<file path="src/rtl/windowed_integrator.sv">
// Moving-window integrator: running sum of the last WIN accepted ADC samples in a
// circular buffer, scaled by a programmable sample interval (rectangle-rule integral).
module windowed_integrator #(
  parameter  int DATA_W  = 16,
  parameter  int DEPTH   = 32,
  parameter  int SCALE_W = 8,
  localparam int PTR_W   = $clog2(DEPTH),
  localparam int SUM_W   = DATA_W + PTR_W + 1,
  localparam int OUT_W   = SUM_W + SCALE_W
) (
  input  logic               clk,
  input  logic               reset,
  input  logic               sample_valid,
  input  logic [DATA_W-1:0]  din,
  input  logic               cfg_load,
  input  logic [PTR_W:0]     cfg_window,
  input  logic [SCALE_W-1:0] cfg_interval,
  output logic [OUT_W-1:0]   integral,
  output logic               out_valid,
  output logic               win_full,
  output logic [PTR_W:0]     fill_count
);

  logic [DATA_W-1:0]  r_buf [DEPTH];
  logic [PTR_W:0]     r_win;
  logic [SCALE_W-1:0] r_interval;
  logic [PTR_W-1:0]   r_wr_ptr;
  logic [PTR_W:0]     r_fill;
  logic [SUM_W-1:0]   r_sum;
  logic               r_s1_full;
  logic               r_s2_valid;
  logic [OUT_W-1:0]   r_product;
  logic [OUT_W-1:0]   r_integral;
  logic               r_out_valid;
  logic               r_win_full;

  logic               w_accept;
  logic               w_full_now;
  logic [PTR_W:0]     w_win_cfg;
  logic [PTR_W:0]     w_next_fill;
  logic [SUM_W-1:0]   w_next_sum;
  logic [PTR_W-1:0]   w_next_ptr;
  logic [DATA_W-1:0]  w_oldest;

  assign w_accept   = sample_valid & ~cfg_load;
  assign w_full_now = (r_fill == r_win);
  assign w_oldest   = r_buf[r_wr_ptr];

  // Clamp the requested window into 1..DEPTH
  always_comb begin
    w_win_cfg = cfg_window;
    if (cfg_window == {(PTR_W+1){1'b0}}) begin
      w_win_cfg = (PTR_W+1)'(1);
    end else if (cfg_window > (PTR_W+1)'(DEPTH)) begin
      w_win_cfg = (PTR_W+1)'(DEPTH);
    end else begin
      w_win_cfg = cfg_window;
    end
  end

  // Next window state for an accepted sample; a full window evicts the slot about to be overwritten
  always_comb begin
    w_next_fill = r_fill;
    w_next_sum  = r_sum;
    w_next_ptr  = r_wr_ptr;
    if (w_full_now) begin
      w_next_fill = r_fill;
      w_next_sum  = r_sum + SUM_W'(din) - SUM_W'(w_oldest);
    end else begin
      w_next_fill = r_fill + (PTR_W+1)'(1);
      w_next_sum  = r_sum + SUM_W'(din);
    end
    if ({1'b0, r_wr_ptr} == (r_win - (PTR_W+1)'(1))) begin
      w_next_ptr = {PTR_W{1'b0}};
    end else begin
      w_next_ptr = r_wr_ptr + PTR_W'(1);
    end
  end

  // Sample storage; contents are never cleared because fill_count gates their use
  always_ff @(posedge clk) begin
    if (w_accept && !reset) begin
      r_buf[r_wr_ptr] <= din;
    end
  end

  // Window state, configuration and the two-stage scale pipeline
  always_ff @(posedge clk) begin
    if (reset) begin
      r_win       <= (PTR_W+1)'(DEPTH);
      r_interval  <= SCALE_W'(1);
      r_wr_ptr    <= {PTR_W{1'b0}};
      r_fill      <= {(PTR_W+1){1'b0}};
      r_sum       <= {SUM_W{1'b0}};
      r_s1_full   <= 1'b0;
      r_s2_valid  <= 1'b0;
      r_product   <= {OUT_W{1'b0}};
      r_integral  <= {OUT_W{1'b0}};
      r_out_valid <= 1'b0;
      r_win_full  <= 1'b0;
    end else if (cfg_load) begin
      // Restart: squash everything in flight, but integral keeps its last value
      r_win       <= w_win_cfg;
      r_interval  <= cfg_interval;
      r_wr_ptr    <= {PTR_W{1'b0}};
      r_fill      <= {(PTR_W+1){1'b0}};
      r_sum       <= {SUM_W{1'b0}};
      r_s1_full   <= 1'b0;
      r_s2_valid  <= 1'b0;
      r_out_valid <= 1'b0;
      r_win_full  <= 1'b0;
    end else begin
      if (w_accept) begin
        r_wr_ptr   <= w_next_ptr;
        r_fill     <= w_next_fill;
        r_sum      <= w_next_sum;
        r_win_full <= (w_next_fill == r_win);
        r_s1_full  <= (w_next_fill == r_win);
      end else begin
        r_s1_full  <= 1'b0;
      end
      r_s2_valid  <= r_s1_full;
      r_product   <= OUT_W'(r_sum) * OUT_W'(r_interval);
      r_out_valid <= r_s2_valid;
      if (r_s2_valid) begin
        r_integral <= r_product;
      end
    end
  end

  assign integral   = r_integral;
  assign out_valid  = r_out_valid;
  assign win_full   = r_win_full;
  assign fill_count = r_fill;

endmodule

</file>
<file path="config.mk">
export PLATFORM = ihp-sg13g2
export DESIGN_NAME = windowed_integrator
export DESIGN_NICKNAME = d
export VERILOG_FILES = /design/src/rtl/windowed_integrator.sv
export SDC_FILE = /design/constraint.sdc
export NUM_CORES = 1
export LEC_CHECK = 0
export ABC_AREA = 1
export BUFFER_PORTS_ARGS = -buffer_cell sg13g2_buf_1
export CAP_MARGIN = 20
export CORE_MARGIN = 25
export CORE_UTILIZATION = 33
export CTS_CLUSTER_DIAMETER = 30
export CTS_CLUSTER_SIZE = 8
export DETAILED_ROUTE_END_ITERATION = 10
export PLACE_DENSITY = 0.58
export SYNTH_ARGS = -nofsm -noshare
export SYNTH_HDL_FRONTEND = slang
export SYNTH_SLANG_ARGS = --single-unit
</file>
<file path="constraint.sdc">
create_clock -name clk -period 8.1 [get_ports clk]
set_input_delay 1.62 -clock clk [delete_from_list [all_inputs] [get_ports clk]]
set_output_delay 1.62 -clock clk [all_outputs]
set_load 0.01 [all_outputs]
</file>
<file path="ihp-sg13g2_excerpts/config.mk">
# From ihp-sg13g2/config.mk (excerpt)
# A value set with ?= is a default, which the design's own settings replace.
export DONT_USE_CELLS += \
sg13g2_lgcp_1 \
sg13g2_sighold \
sg13g2_slgcp_1 \
sg13g2_dfrbp_2
export CORE_MARGIN ?= 17.5
export PLACE_DENSITY ?= 0.65
export MIN_ROUTING_LAYER    ?= Metal2
export MAX_ROUTING_LAYER    ?= Metal5
</file>
<file path="ihp-sg13g2_excerpts/tech.lef">
# From ihp-sg13g2/lef/sg13g2_tech.lef (excerpt)
LAYER Metal1
  TYPE ROUTING ;
  DIRECTION HORIZONTAL ;
  PITCH 0.42 ;
  WIDTH 0.16 ;
END Metal1
LAYER Metal2
  TYPE ROUTING ;
  DIRECTION VERTICAL ;
  PITCH 0.48 ;
  WIDTH 0.20 ;
END Metal2
LAYER Metal3
  TYPE ROUTING ;
  DIRECTION HORIZONTAL ;
  PITCH 0.42 ;
  WIDTH 0.20 ;
END Metal3
LAYER Metal4
  TYPE ROUTING ;
  DIRECTION VERTICAL ;
  PITCH 0.48 ;
  WIDTH 0.20 ;
END Metal4
LAYER Metal5
  TYPE ROUTING ;
  DIRECTION HORIZONTAL ;
  PITCH 0.42 ;
  WIDTH 0.20 ;
END Metal5
# From ihp-sg13g2/lef/sg13g2_stdcell.lef (excerpt)
SITE CoreSite
  CLASS CORE ;
  SIZE 0.48 BY 3.78 ;
END CoreSite
</file>
<file path="ihp-sg13g2_excerpts/setRC.tcl">
# From ihp-sg13g2/setRC.tcl (excerpt)
# kohm/um and pF/um, for estimates until the routed wires are extracted.
set_layer_rc -layer Metal2 -resistance 2.53519E-03 -capacitance 1.69121E-04
set_layer_rc -layer Metal3 -resistance 1.54329E-03 -capacitance 1.82832E-04
set_layer_rc -layer Metal4 -resistance 6.31424E-04 -capacitance 1.66454E-04
set_layer_rc -layer Metal5 -resistance 6.84051E-04 -capacitance 8.57431E-05
set_wire_rc -signal -resistance 2.07259E-03 -capacitance 1.73072E-04
set_wire_rc -clock -resistance 2.48603E-03 -capacitance 1.44812E-04
</file>
<file path="ihp-sg13g2_excerpts/cells.lib">
/* Parts of the Liberty data used for synthesis and timing (excerpt, values as in the source).
   Cells: for some kinds of gate, the type with the most instances after synthesis of the first run.
   Some cells of the worst setup path after synthesis of the first run are included. Delay tables
   are given for some arcs of that path, cut to the rows and columns near its slews and loads. The
   other tables are samples, cut to their first index points. Other cells, attributes and tables are
   omitted. */
/* ihp-sg13g2/lib/sg13g2_stdcell_typ_1p20V_25C.lib */
library (sg13g2_stdcell_typ_1p20V_25C) {
  delay_model : table_lookup;
  capacitive_load_unit (1,pf);
  leakage_power_unit : "1pW";
  time_unit : "1ns";
  voltage_unit : "1V";
  nom_temperature : 25;
  nom_voltage : 1.2;
  operating_conditions (sg13g2_stdcell_typ_1p20V_25C) {
    process : 1;
    temperature : 25;
    voltage : 1.2;
  }
  power_lut_template (POWER_7x7ds1) {
    variable_1 : input_transition_time;
    variable_2 : total_output_net_capacitance;
  }
  lu_table_template (TIMING_DELAY_7x7ds1) {
    variable_1 : input_net_transition;
    variable_2 : total_output_net_capacitance;
  }
  power_lut_template (passive_POWER_7x1ds1) {
    variable_1 : input_transition_time;
  }
  cell (sg13g2_a21oi_1) {
    area : 9.072;
    cell_leakage_power : 114.477;
    pin (Y) {
      direction : "output";
      function : "!((A1*A2)+B1)";
    }
    pin (A1) {
      direction : "input";
      capacitance : 0.00301392;
    }
    pin (A2) {
      direction : "input";
      capacitance : 0.00304949;
    }
    pin (B1) {
      direction : "input";
      capacitance : 0.00287829;
    }
  }
  cell (sg13g2_a21oi_2) {
    area : 14.5152;
    pin (Y) {
      direction : "output";
      function : "!((A1*A2)+B1)";
      timing () {
        related_pin : "A1";
        timing_sense : negative_unate;
        timing_type : combinational;
        cell_rise (TIMING_DELAY_7x7ds1) {
          index_1 ("0.0186, 0.0966");
          index_2 ("0.001, 0.0468");
          values ( \
            "0.0426892, 0.17852", \
            "0.0672979, 0.210893" \
          );
        }
      }
    }
    pin (A1) {
      direction : "input";
      capacitance : 0.00581304;
    }
    pin (A2) {
      direction : "input";
      capacitance : 0.00608028;
    }
    pin (B1) {
      direction : "input";
      capacitance : 0.00564011;
    }
  }
  cell (sg13g2_buf_2) {
    area : 9.072;
    pin (X) {
      direction : "output";
      function : "A";
      timing () {
        related_pin : "A";
        timing_sense : positive_unate;
        timing_type : combinational;
        cell_fall (TIMING_DELAY_7x7ds1) {
          index_1 ("0.0186, 0.0966");
          index_2 ("0.001, 0.0468");
          values ( \
            "0.0610477, 0.122568", \
            "0.0973287, 0.160149" \
          );
        }
      }
    }
    pin (A) {
      direction : "input";
      capacitance : 0.00261926;
    }
  }
  cell (sg13g2_dfrbpq_1) {
    area : 48.9888;
    cell_leakage_power : 510.516;
    pin (Q) {
      direction : "output";
      function : "IQ";
    }
    pin (CLK) {
      direction : "input";
      capacitance : 0.00276968;
      internal_power () {
        rise_power (passive_POWER_7x1ds1) {
          index_1 ("0.0186, 0.0966, 0.174");
          values ( \
            "0.0110468, 0.0106605, 0.0106869" \
          );
        }
      }
    }
    pin (D) {
      direction : "input";
      capacitance : 0.00141962;
    }
    pin (RESET_B) {
      direction : "input";
      capacitance : 0.00508666;
    }
    ff (IQ,IQN) {
      clear : "RESET_B'";
      clocked_on : "CLK";
      next_state : "D";
    }
  }
  cell (sg13g2_nand2_1) {
    area : 7.2576;
    cell_leakage_power : 81.2456;
    pin (Y) {
      direction : "output";
      function : "!(A*B)";
      timing () {
        related_pin : "B";
        timing_sense : negative_unate;
        timing_type : combinational;
        cell_fall (TIMING_DELAY_7x7ds1) {
          index_1 ("0.0186, 0.0966");
          index_2 ("0.001, 0.0234");
          values ( \
            "0.0350609, 0.128175", \
            "0.0596944, 0.16506" \
          );
        }
      }
    }
    pin (A) {
      direction : "input";
      capacitance : 0.00288593;
    }
    pin (B) {
      direction : "input";
      capacitance : 0.00297812;
    }
  }
  cell (sg13g2_nor2_2) {
    area : 10.8864;
    pin (Y) {
      direction : "output";
      function : "!(A+B)";
      timing () {
        related_pin : "B";
        timing_sense : negative_unate;
        timing_type : combinational;
        cell_rise (TIMING_DELAY_7x7ds1) {
          index_1 ("0.0186, 0.0966, 0.174");
          index_2 ("0.001, 0.0234, 0.039");
          values ( \
            "0.0310609, 0.0993172, 0.144975", \
            "0.0515849, 0.133242, 0.179925", \
            "0.062146, 0.161613, 0.212425" \
          );
        }
      }
    }
    pin (A) {
      direction : "input";
      capacitance : 0.00580332;
    }
    pin (B) {
      direction : "input";
      capacitance : 0.00560432;
    }
  }
  cell (sg13g2_o21ai_1) {
    area : 9.072;
    cell_leakage_power : 126.64;
    pin (Y) {
      direction : "output";
      function : "!((A1+A2)*B1)";
      internal_power () {
        related_pin : "B1";
        rise_power (POWER_7x7ds1) {
          index_1 ("0.0186, 0.0966, 0.174");
          index_2 ("0.001, 0.0234");
          values ( \
            "0.00172614, 0.00224959", \
            "0.00156982, 0.00200902", \
            "0.00172095, 0.00186158" \
          );
        }
      }
    }
    pin (A1) {
      direction : "input";
      capacitance : 0.00337155;
    }
    pin (A2) {
      direction : "input";
      capacitance : 0.0033406;
    }
    pin (B1) {
      direction : "input";
      capacitance : 0.00320963;
    }
  }
}
</file>
# Use of the excerpt's cells after synthesis of the first run
[synth_cells_by_type]
columns = ["cell_type", "count", "total_area_um2"]
rows = [
  ["nand2_1", 1008, 7315.7],
  ["o21ai_1", 822, 7457.2],
  ["dfrbpq_1", 628, 30765.0],
  ["a21oi_1", 407, 3692.3],
  ["buf_2", 53, 480.8],
  ["a21oi_2", 10, 145.2],
  ["nor2_2", 6, 65.3],
  ["types not in the excerpt (30)", 1818, 17600.1],
  ["total", 4752, 67521.5],
]

# Worst setup path after synthesis of the first run, arc by arc
# OpenSTA, ideal clock, no wires.
[synth_path_start]
path_type = "input-to-reg"
port_arrival_ns = 1.6200
[synth_path_arcs]
columns = ["cell_type", "arc", "edge_in_out", "in_slew_ns", "fanout", "output_load_pF", "cell_delay_ns", "t_out_ns"]
rows = [
  ["buf_2", "A -> X", "rise -> rise", 0.0000, 3, 0.0111, 0.0626, 1.6826],
  ["nand2_1", "B -> Y", "rise -> fall", 0.0339, 2, 0.0078, 0.0689, 1.7515],
  ["nand2b_1", "A_N -> Y", "fall -> fall", 0.0570, 1, 0.0031, 0.0876, 1.8391],
  ["o21ai_1", "B1 -> Y", "fall -> rise", 0.0409, 2, 0.0086, 0.0614, 1.9005],
  ["o21ai_1", "A2 -> Y", "rise -> fall", 0.1238, 2, 0.0109, 0.1166, 2.0171],
  ["a21oi_2", "A1 -> Y", "fall -> rise", 0.0836, 2, 0.0081, 0.0854, 2.1025],
  ["nand2_1", "A -> Y", "rise -> fall", 0.0626, 1, 0.0055, 0.0640, 2.1665],
  ["nand2_2", "A -> Y", "fall -> rise", 0.0510, 2, 0.0109, 0.0446, 2.2111],
  ["nand2_2", "A -> Y", "rise -> fall", 0.0430, 1, 0.0055, 0.0448, 2.2560],
  ["nand2_2", "A -> Y", "fall -> rise", 0.0335, 2, 0.0080, 0.0349, 2.2908],
  ["inv_1", "A -> Y", "rise -> fall", 0.0380, 1, 0.0059, 0.0376, 2.3284],
  ["a21oi_2", "A1 -> Y", "fall -> rise", 0.0281, 2, 0.0109, 0.0751, 2.4035],
  ["[... 9 more ...]", "--", "--", "--", "--", "--", "--", "--"],
  ["o21ai_1", "B1 -> Y", "fall -> rise", 0.0994, 2, 0.0109, 0.0938, 3.2032],
  ["nand2_2", "A -> Y", "rise -> fall", 0.1450, 2, 0.0079, 0.0766, 3.2798],
  ["xnor2_1", "B -> Y", "fall -> fall", 0.0570, 2, 0.0084, 0.1182, 3.3980],
  ["nor3_2", "C -> Y", "fall -> rise", 0.0787, 1, 0.0029, 0.0730, 3.4711],
  ["nand3_1", "A -> Y", "rise -> fall", 0.0648, 1, 0.0026, 0.0691, 3.5402],
  ["buf_2", "A -> X", "fall -> fall", 0.0544, 3, 0.0112, 0.0916, 3.6317],
  ["nor2_2", "B -> Y", "fall -> rise", 0.0316, 5, 0.0169, 0.0846, 3.7163],
  ["nand3_1", "A -> Y", "rise -> fall", 0.0903, 1, 0.0055, 0.0970, 3.8133],
  ["nand2b_2", "B -> Y", "fall -> rise", 0.0807, 2, 0.0059, 0.0441, 3.8574],
  ["nand3_1", "A -> Y", "rise -> fall", 0.0344, 1, 0.0028, 0.0605, 3.9179],
  ["nand2_1", "A -> Y", "fall -> rise", 0.0542, 1, 0.0030, 0.0389, 3.9567],
  ["nor2_1", "B -> Y", "rise -> fall", 0.0337, 1, 0.0014, 0.0271, 3.9839],
]
[synth_path_end]
arrival_time_ns = 3.9839
required_ns = 7.9810
path_slack_ns = 3.9971

==> flow_summary.yaml, run 1 <==
synthesis:
  flop_and_latch_count_out_of_synthesis: 628
  syn_area_um2: 67520
  postSynthAreaPerCell_um2: 14.21
  ys_types: 37
  dominantRegCellSynth: "sg13g2_dfrbpq_1"
  synth.yosys.seq_area_share_pct: 45.56
  ys_warn_count: 1
  post_synth_inst_count: 4752
sta:
  count_of_endpoints_failing_hold_in_the_final_timing_report: 0
  setup_total_negative_slack_ps: 0
  fin_crit_ps: 4197
  finalCritPeriodShare_pct: 51.81
  pins_over_their_fanout_limit: 1
  finalSetupViolations: 0
  slew_headroom_pct: 70.30
  maxSlewViolCount: 0
  worst-slew-pin-transition_ps: 744.8
  final.setup_skew_ps: 18.08
  timing.fmax_mhz: 238.3
  rsz0062_at_grt: "false"
clock_tree:
  tritoncts: "built"
  max-clock-path-buffers: 4
  post-cts-setup-buffer-count: 0
  htreeDepth: 5
  cts-buffers-inserted: 258
  ctsResizeCount: 0
  path_clk_slew_ps: 20
  post_cts_hold_buffer_count: 0
  worst_skew_pair.late_latency_ps: 430
  cts-root-buf: "sg13g2_buf_16"
  clock_sinks: 628
cells_and_area:
  synthToLayoutAreaGrowth_pct: 26.88
  finalInstanceArea_um2: 85670
  antenna-diode-count: 0
  multi_input_comb_area_um2: 30660
  fillers: 12438
  finish.utilization_pct: 42.17
  seqCellArea_um2: 30770
  drive_above_1_share_pct: 8.161
  nets: 5794
critical_path:
  setup_cp_type: "input pin to flip-flop"
  worst_path_max_delay_cell: "sg13g2_o21ai_1"
  worst-path-buf-inv: 2
  timing.critical_path.max_delay_family: "simple AND/OR/NAND/NOR gates"
  cp.required_ps: 8410
  crit_fanout: 5
  startpoint_type: "input pin"
  critical-path-top-cell-by-count: "sg13g2_nand2_2"
  critical_path.max_stage_delay_ps: 160
  endpoint_kind: "flip-flop"
  signal_arrival_time_at_the_worst_endpoint_ps: 4510
drt:
  postRouteAntennaNets: 0
  avg_vias_per_cell: 5.646
  drt_first_iter_violations: 1531
  total_drc_errors_in_the_routed_layout: 0
  total_routed_length_um: 154200
  routed_wirelength_normalized_by_instance_count_um: 26.00
  detailed_routing_iterations_pass_1: 7
  num_vias: 33484
grt:
  grt_antenna_before_repair: 1
  grt_pass1_wl_um: 233000
  grt_pass1_vias: 33156
  total_congestion_overflow: 0
  gr-usage-all-layers_pct: 7.817
  grt_start_max_net_pins: 17
power_and_ir_drop:
  swShare_pct: 17.22
  p_sw_mw: 2.000
  ir_worst_vdd_uv: 7913
  p_int_mw: 9.606
  leakage_nw: 7890
  power.share.clock_pct: 59.6
  p_comb_share_pct: 3.5
  relative_contribution_of_sequential_cells_to_total_power_pct: 36.9
  pwr_dens_nw_per_um2: 135.6
status:
  failing_checks: "fanout limit"
  status: "finished, violations left"
min_path:
  hold_class: "flip-flop to flip-flop"
die:
  floorplan.die_area_um2: 252400
  floorplan.initialDensity_pct: 33.23
  chipHeight_um: 502.3
  io_pins: 72
  floorplan.die.width_um: 502.3
  tapCellCount: 0
  std_cell_rows: 119
  placeableCoreArea_um2: 203200
place:
  half_perimeter_wire_length_after_detailed_placement_um: 118600
  postPlaceCellArea_um2: 71740
  final_weighted_congestion_in_routability_driven_placement: 0.4880
  port_buffers: 71
flow_run:
  max-cap-violations: 0
-- stage by stage --
step,std cells,hold slack [ps],worst slack [ps],power (mW)
2_1_floorplan,5379,246.4,3997,4.618
3_3_place_gp,5500,249.2,3438,4.714
3_5_place_dp,5500,249.2,3461,4.717
4_1_cts,5931,260.9,3927,11.63
5_1_grt,5931,268.2,3516,11.88
6_report,5931,258.6,3903,11.61
-- final cells by class --
type	instances	area share (%)
flip-flops and latches	628	35.91
repair buffers	516	4.371
tie cells	628	5.320
inverters	366	2.340
multi-input cells	3362	35.79
clock buffers	303	15.28
clock inverters	128	0.9848
-- sequential cells by signal, summed over array words and instances (netlist names), named ones only --
| name | cells |
|---|---|
| r_product | 30 |
| r_s1_full | 1 |
| r_interval | 8 |
| r_buf | 512 |
| r_s2_valid | 1 |
| win_full | 1 |
| r_wr_ptr | 5 |
| integral | 30 |
| r_sum | 22 |
| r_win | 6 |
| fill_count | 6 |
| out_valid | 1 |
-- cell usage after synthesis (all sizes together), types with 53 or more instances --
master,instances,area (µm²)
a21o,106,1346
nor2b,53,484.4
o21ai,822,7457
nand2,1087,8176
nand3,226,2050
nor2,157,1161
xnor2,151,2192
nand2b,108,1012
dfrbpq,628,30760
a21oi,417,3837
buf,394,4068
inv,366,2005
xor2,123,1785
-- final timing paths --
kind	start	endpoint	slack, ps	cells after the start
max	din[1]	r_sum[21]	3900	32
min	r_s1_full	r_s2_valid	260	1
max reg2reg	flip-flop	r_sum[21]	3930	35
min reg2reg	r_s1_full	r_s2_valid	260	1
-- layer usage --
| layer | vias up | GRT usage (%) | wire [µm] |
|---|---|---|---|
| Metal1 | 17593 | - | - |
| Metal2 | 15290 | 19.11 | 82470 |
| Metal3 | 599 | 12.68 | 67390 |
| Metal4 | 2 | 0.07231 | 4354 |
| Metal5 | - | 0 | 7 |
-- cells by family after synthesis --
family	count (synthesis)	share of synthesized area, %
buf+inv	761	9.015
flops	628	45.56
xor+xnor	274	5.890
simple gates	1703	20.13
compound gates	1384	19.36
other cells	1	0.01075
mux	1	0.02687
-- cell usage in the layout, fill, tap and decap left out, types with 151 or more instances in the layout --
master,synthesis,final
sg13g2_a21oi_1,407,407
sg13g2_nor2_1,151,151
sg13g2_inv_1,359,418
sg13g2_buf_16,7,273
sg13g2_nand3_1,226,226
sg13g2_o21ai_1,822,822
sg13g2_tiehi,1,628
sg13g2_buf_1,260,516
sg13g2_xnor2_1,151,151
sg13g2_dfrbpq_1,628,628
sg13g2_nand2_1,1008,1008
-- power by group through the flow --
stage	clock (mW)	sequential [mW]	combinational, mW
2_1_floorplan	0	4.31	0.313
3_3_place_gp	0	4.31	0.399
3_5_place_dp	0	4.32	0.402
4_1_cts	6.94	4.29	0.404
5_1_grt	7.13	4.29	0.460
6_report	6.92	4.29	0.408
No activity file was read; power rests on OpenSTA's default activity.
==> inputs of run 2 (changes only) <==
--- a/config.mk
+++ b/config.mk
@@ -13,7 +13,7 @@
 export CTS_CLUSTER_DIAMETER = 30
 export CTS_CLUSTER_SIZE = 8
 export DETAILED_ROUTE_END_ITERATION = 10
-export PLACE_DENSITY = 0.58
+export PLACE_DENSITY = 0.6
 export SYNTH_ARGS = -nofsm -noshare
 export SYNTH_HDL_FRONTEND = slang
 export SYNTH_SLANG_ARGS = --single-unit
==> constraint.sdc (replaced) <==
create_clock -name clk -period 3.4 [get_ports clk]
set_input_delay 0.68 -clock clk [delete_from_list [all_inputs] [get_ports clk]]
set_output_delay 0.68 -clock clk [all_outputs]
set_load 0.01 [all_outputs]
==> run 2 against run 1 <==
Compared with the run above:
- combinational power grew to 2.6 times the previous value
- final area increased by 2.5%
- largest cell class unchanged
- critical path type is now flip-flop to flip-flop
- register-to-register slack got worse by 3800 ps
- power increased by 140%
- die area unchanged
- clock-buffer cell count down 6
- sequential power is 140% higher
- non-clock buffer count increased by 241
- global-route usage about the same
- core utilization increased by 1.1 points
- the run still ends with fanout limit unresolved
- clock power rose by 130%
- critical endpoint is now r_product[9]
==> flow_summary.yaml, run 2 (synthesized netlist as in run 1, its figures left out) <==
die:
  floorplan.die_area_um2: 252400
  floorplan.initialDensity_pct: 33.23
  tapCellCount: 0
  io_pins: 72
  floorplan.die.width_um: 502.3
  std_cell_rows: 119
  chipHeight_um: 502.3
  placeableCoreArea_um2: 203200
clock_tree:
  tritoncts: "built"
  path_clk_slew_ps: 20
  worst_skew_pair.late_latency_ps: 440
  max-clock-path-buffers: 4
  cts-root-buf: "sg13g2_buf_16"
  htreeDepth: 5
  clock_sinks: 628
  cts-buffers-inserted: 254
critical_path:
  critical-path-top-cell-by-count: "sg13g2_buf_1"
  setup_cp_type: "flip-flop to flip-flop"
  worst_path_max_delay_cell: "sg13g2_dfrbpq_2"
  critical_path.max_stage_delay_ps: 190
  startpoint_type: "flip-flop"
  crit_path_start: "r_sum[0]"
  timing.critical_path.max_delay_family: "buffers and inverters"
  cp.required_ps: 3680
  endpoint_kind: "flip-flop"
  worst-path-buf-inv: 17
  signal_arrival_time_at_the_worst_endpoint_ps: 3550
  critical_path.reg2reg.startpoint: "r_sum[0]"
  crit_fanout: 8
grt:
  grt_start_max_net_pins: 17
  total_congestion_overflow: 0
  grt_pass1_vias: 33786
  grt_antenna_before_repair: 3
  grt_pass1_wl_um: 234600
  gr-usage-all-layers_pct: 7.856
place:
  final_weighted_congestion_in_routability_driven_placement: 0.4901
  postPlaceCellArea_um2: 73430
  placedCellCount: 5667
  preCtsSetupSlack_ps: -145.0
  half_perimeter_wire_length_after_detailed_placement_um: 119800
  port_buffers: 71
drt:
  postRouteAntennaNets: 0
  total_drc_errors_in_the_routed_layout: 0
  drt_first_iter_violations: 1683
  detailed_routing_iterations_pass_1: 5
  avg_vias_per_cell: 5.591
  total_routed_length_um: 157000
  num_vias: 34441
  routed_wirelength_normalized_by_instance_count_um: 25.49
sta:
  slew_headroom_pct: 80.39
  finalSetupViolations: 0
  finalCritPeriodShare_pct: 96.31
  worst-slew-pin-transition_ps: 491.6
  timing.fmax_mhz: 305.4
  final.hold.worst_slack_ps: 255.7
  rsz0062_at_grt: "true"
  pins_over_their_fanout_limit: 1
  setup_total_negative_slack_ps: 0
  count_of_endpoints_failing_hold_in_the_final_timing_report: 0
  final_setup_margin_ps: 125.4
  final.setup_skew_ps: 29.40
  fin_crit_ps: 3275
  maxSlewViolCount: 0
cells_and_area:
  seqCellArea_um2: 30800
  finalInstanceArea_um2: 87850
  antenna-diode-count: 0
  layout.cells.non_filler: 6160
  synthToLayoutAreaGrowth_pct: 30.10
  mostFrequentLayoutCell: "sg13g2_nand2_1"
  multi_input_comb_area_um2: 30760
  drive_above_1_share_pct: 10.39
  fillers: 12388
  registers.top_by_ff_count: "r_buf"
  final_cell_mix: "sg13g2_nand2_1, sg13g2_o21ai_1, sg13g2_buf_1"
  finish.utilization_pct: 43.24
  largest_reg_flops: 512
  nets: 6031
min_path:
  hold_class: "flip-flop to flip-flop"
  hold_start: "r_s1_full"
power_and_ir_drop:
  ir_worst_vdd_uv: 11210
  leakage_nw: 7778
  pwr_dens_nw_per_um2: 312.9
  power.total_mw: 27.49
flow_run:
  max-cap-violations: 0
status:
  failing_checks: "fanout limit"
  status: "finished, violations left"
## run 2: cell count changes in the layout (fill, tap and decap cells not counted), sizes merged
| cell | delta |
|---|---|
| inv | -6 |
| buf | +235 |
## run 2: power by group
group,switching [mW],internal (mW)
Combinational,0.698,0.375
Sequential,0.0545,10.2
Clock,4.04,12.1
Total,4.79,22.7
## run 2: timing repair
| action | in CTS | in global routing |
|---|---|---|
| setup endpoints to repair | 0 | 16 |
| resized for setup | 0 | 86 |
| hold buffers | 0 | 0 |
| setup buffers | 0 | 76 |
## run 2: worst paths after layout
check | endpoint | slack [ps] | depth (start not counted)
min | r_s2_valid | 260 | 1
min reg2reg | r_s2_valid | 260 | 1
max reg2reg | r_product[9] | 130 | 31
max | r_product[9] | 130 | 31
## run 2: metal layers
metal / wire [µm] / track usage (%) / up-vias
Metal3: 69980 / 13.03 / 693
Metal1: - / - / 18060
Metal5: 80 / 0 / -
Metal2: 81950 / 18.82 / 15674
Metal4: 5036 / 0.09203 / 14
## run 2: area by class of cell
class / instances / area share, %
sequential: 628 / 35.06
multi-input combinational: 3362 / 35.02
clock buffer: 297 / 14.59
timing repair buffer: 757 / 6.960
tie: 628 / 5.188
inverter: 366 / 2.293
clock inverter: 122 / 0.8902
==> inputs of run 3 (changes only) <==
==> constraint.sdc (replaced) <==
create_clock -name clk -period 3.4 [get_ports clk]
set_input_delay 0 -clock clk [delete_from_list [all_inputs] [get_ports clk]]
set_output_delay 0 -clock clk [all_outputs]
set_load 0.01 [all_outputs]
==> run 3 against run 2 <==
Compared with the run above:
- the flow still finishes with violations (fanout limit)
- global-route usage increased by 0.11 points
- via count decreased by 0.29%
- critical path depth increased by 4
- routed wire length increased by 0.66%
- fmax increased by 1.3%
- power decreased by 0.18%
- non-clock buffer count decreased by 23
- sequential share of layout area about the same
==> flow_summary.yaml, run 3 (synthesized netlist as in run 1, its figures left out) <==
status:
  status: "finished, violations left"
  failing_checks: "fanout limit"
place:
  port_buffers: 71
  half_perimeter_wire_length_after_detailed_placement_um: 121600
  final_weighted_congestion_in_routability_driven_placement: 0.4857
  postPlaceCellArea_um2: 73210
  preCtsSetupSlack_ps: 64.14
flow_run:
  max-cap-violations: 0
grt:
  grt_start_max_net_pins: 17
  grt_pass1_wl_um: 238000
  grt_antenna_before_repair: 1
  total_congestion_overflow: 0
  gr-usage-all-layers_pct: 7.969
  grt_pass1_vias: 33853
clock_tree:
  clock_sinks: 628
  cts-root-buf: "sg13g2_buf_16"
  htreeDepth: 5
  worst_skew_pair.late_latency_ps: 440
  path_clk_slew_ps: 20
  tritoncts: "built"
  cts-buffers-inserted: 251
  max-clock-path-buffers: 4
die:
  floorplan.die.width_um: 502.3
  floorplan.die_area_um2: 252400
  io_pins: 72
  floorplan.initialDensity_pct: 33.23
  tapCellCount: 0
  chipHeight_um: 502.3
  std_cell_rows: 119
  placeableCoreArea_um2: 203200
sta:
  count_of_endpoints_failing_hold_in_the_final_timing_report: 0
  slew_headroom_pct: 77.88
  finalSetupViolations: 0
  maxSlewViolCount: 0
  pins_over_their_fanout_limit: 1
  fin_crit_ps: 3233
  final.setup_skew_ps: 29.31
  finalCritPeriodShare_pct: 95.10
  timing.fmax_mhz: 309.3
  final_setup_margin_ps: 166.7
  worst-slew-pin-transition_ps: 554.5
critical_path:
  critical_path.max_stage_delay_ps: 240
  endpoint_kind: "flip-flop"
  worst_path_max_delay_cell: "sg13g2_dfrbpq_2"
  startpoint_type: "flip-flop"
  critical-path-top-cell-by-count: "sg13g2_buf_1"
  signal_arrival_time_at_the_worst_endpoint_ps: 3520
  crit_fanout: 6
  setup_cp_type: "flip-flop to flip-flop"
  cp.required_ps: 3680
cells_and_area:
  nets: 6005
  final_cell_mix: "sg13g2_nand2_1, sg13g2_o21ai_1, sg13g2_tiehi"
  registers.top_by_ff_count: "r_buf"
  finalInstanceArea_um2: 87760
  largest_reg_flops: 512
  synthToLayoutAreaGrowth_pct: 29.96
  antenna-diode-count: 0
  mostFrequentLayoutCell: "sg13g2_nand2_1"
  drive_above_1_share_pct: 9.845
drt:
  detailed_routing_iterations_pass_1: 5
  top_layer: "Metal5"
  avg_vias_per_cell: 5.607
  metal3_length_um: 69000
  routed_wirelength_normalized_by_instance_count_um: 25.81
  total_drc_errors_in_the_routed_layout: 0
  postRouteAntennaNets: 0
  metal4RoutedLength_um: 6174
  total_routed_length_um: 158100
  detail_route.wirelength.metal2_um: 82870
  num_vias: 34340
  drt_first_iter_violations: 1818
power_and_ir_drop:
  pwr_dens_nw_per_um2: 312.6
  ir_worst_vdd_uv: 16660
  leakage_nw: 7801
  power.total_mw: 27.44
min_path:
  hold_class: "input pin to flip-flop"
[run 3: path summary, 6_finish.rpt]
| check | start | to | slack (ps) | depth (start not counted) |
|---|---|---|---|---|
| setup / recovery | r_sum[1] | r_product[6] | 170 | 35 |
| hold / removal | din[14] | r_buf[11][14] | 60 | 3 |
| setup reg to reg | r_sum[1] | r_product[6] | 170 | 35 |
| hold reg to reg | r_s1_full | r_s2_valid | 260 | 1 |
[run 3: metrics by stage]
stage	cells	setup TNS (ps)	util, %	hold WS [ps]
detailed placement	5641	0	36.03	183.9
global placement	5641	0	36.03	182.4
finish	6125	0	43.19	58.19
global route	6125	-105.1	43.19	22.24
floorplan	5379	0	-	99.39
CTS	6078	0	42.93	0.05940
[run 3: metal layers]
metal	up-vias	GRT usage (%)
Metal2	15615	19.22
Metal1	17977	-
Metal4	5	0.3961
Metal3	743	12.88
Metal5	-	0
[run 3: worst max-delay path, delay by kind of cell (launching register included)]
| family | cells | cell delay (ps) |
|---|---|---|
| and+or+nand+nor | 7 | 690 |
| AOI/OAI and AO/OA | 2 | 230 |
| DFF | 1 | 240 |
| buffers and inverters | 24 | 1660 |
| xor gates and xnor gates | 2 | 280 |
[run 3: cell type report]
type / instances / area (µm²)
Tie cell: 628 / 4558
Clock buffer: 295 / 12790
Multi-Input combinational cell: 3362 / 30700
Sequential cell: 628 / 30790
Clock inverter: 112 / 736.6
Fill cell: 12295 / 115400
Inverter: 366 / 2005
Timing Repair Buffer: 734 / 6171
[run 3: power by group]
part	switching (mW)	internal (mW)
clock	4.01	12.1
sequential	0.0560	10.2
combinational	0.691	0.381
total	4.76	22.7
[run 3: repair_timing]
| action | in CTS | in global routing |
|---|---|---|
| setup buffers | 0 | 46 |
| hold buffers | 30 | 1 |
| endpoints found under the hold margin | 52 | 1 |
| setup endpoints to repair | 0 | 15 |
| gates resized for setup | 0 | 50 |
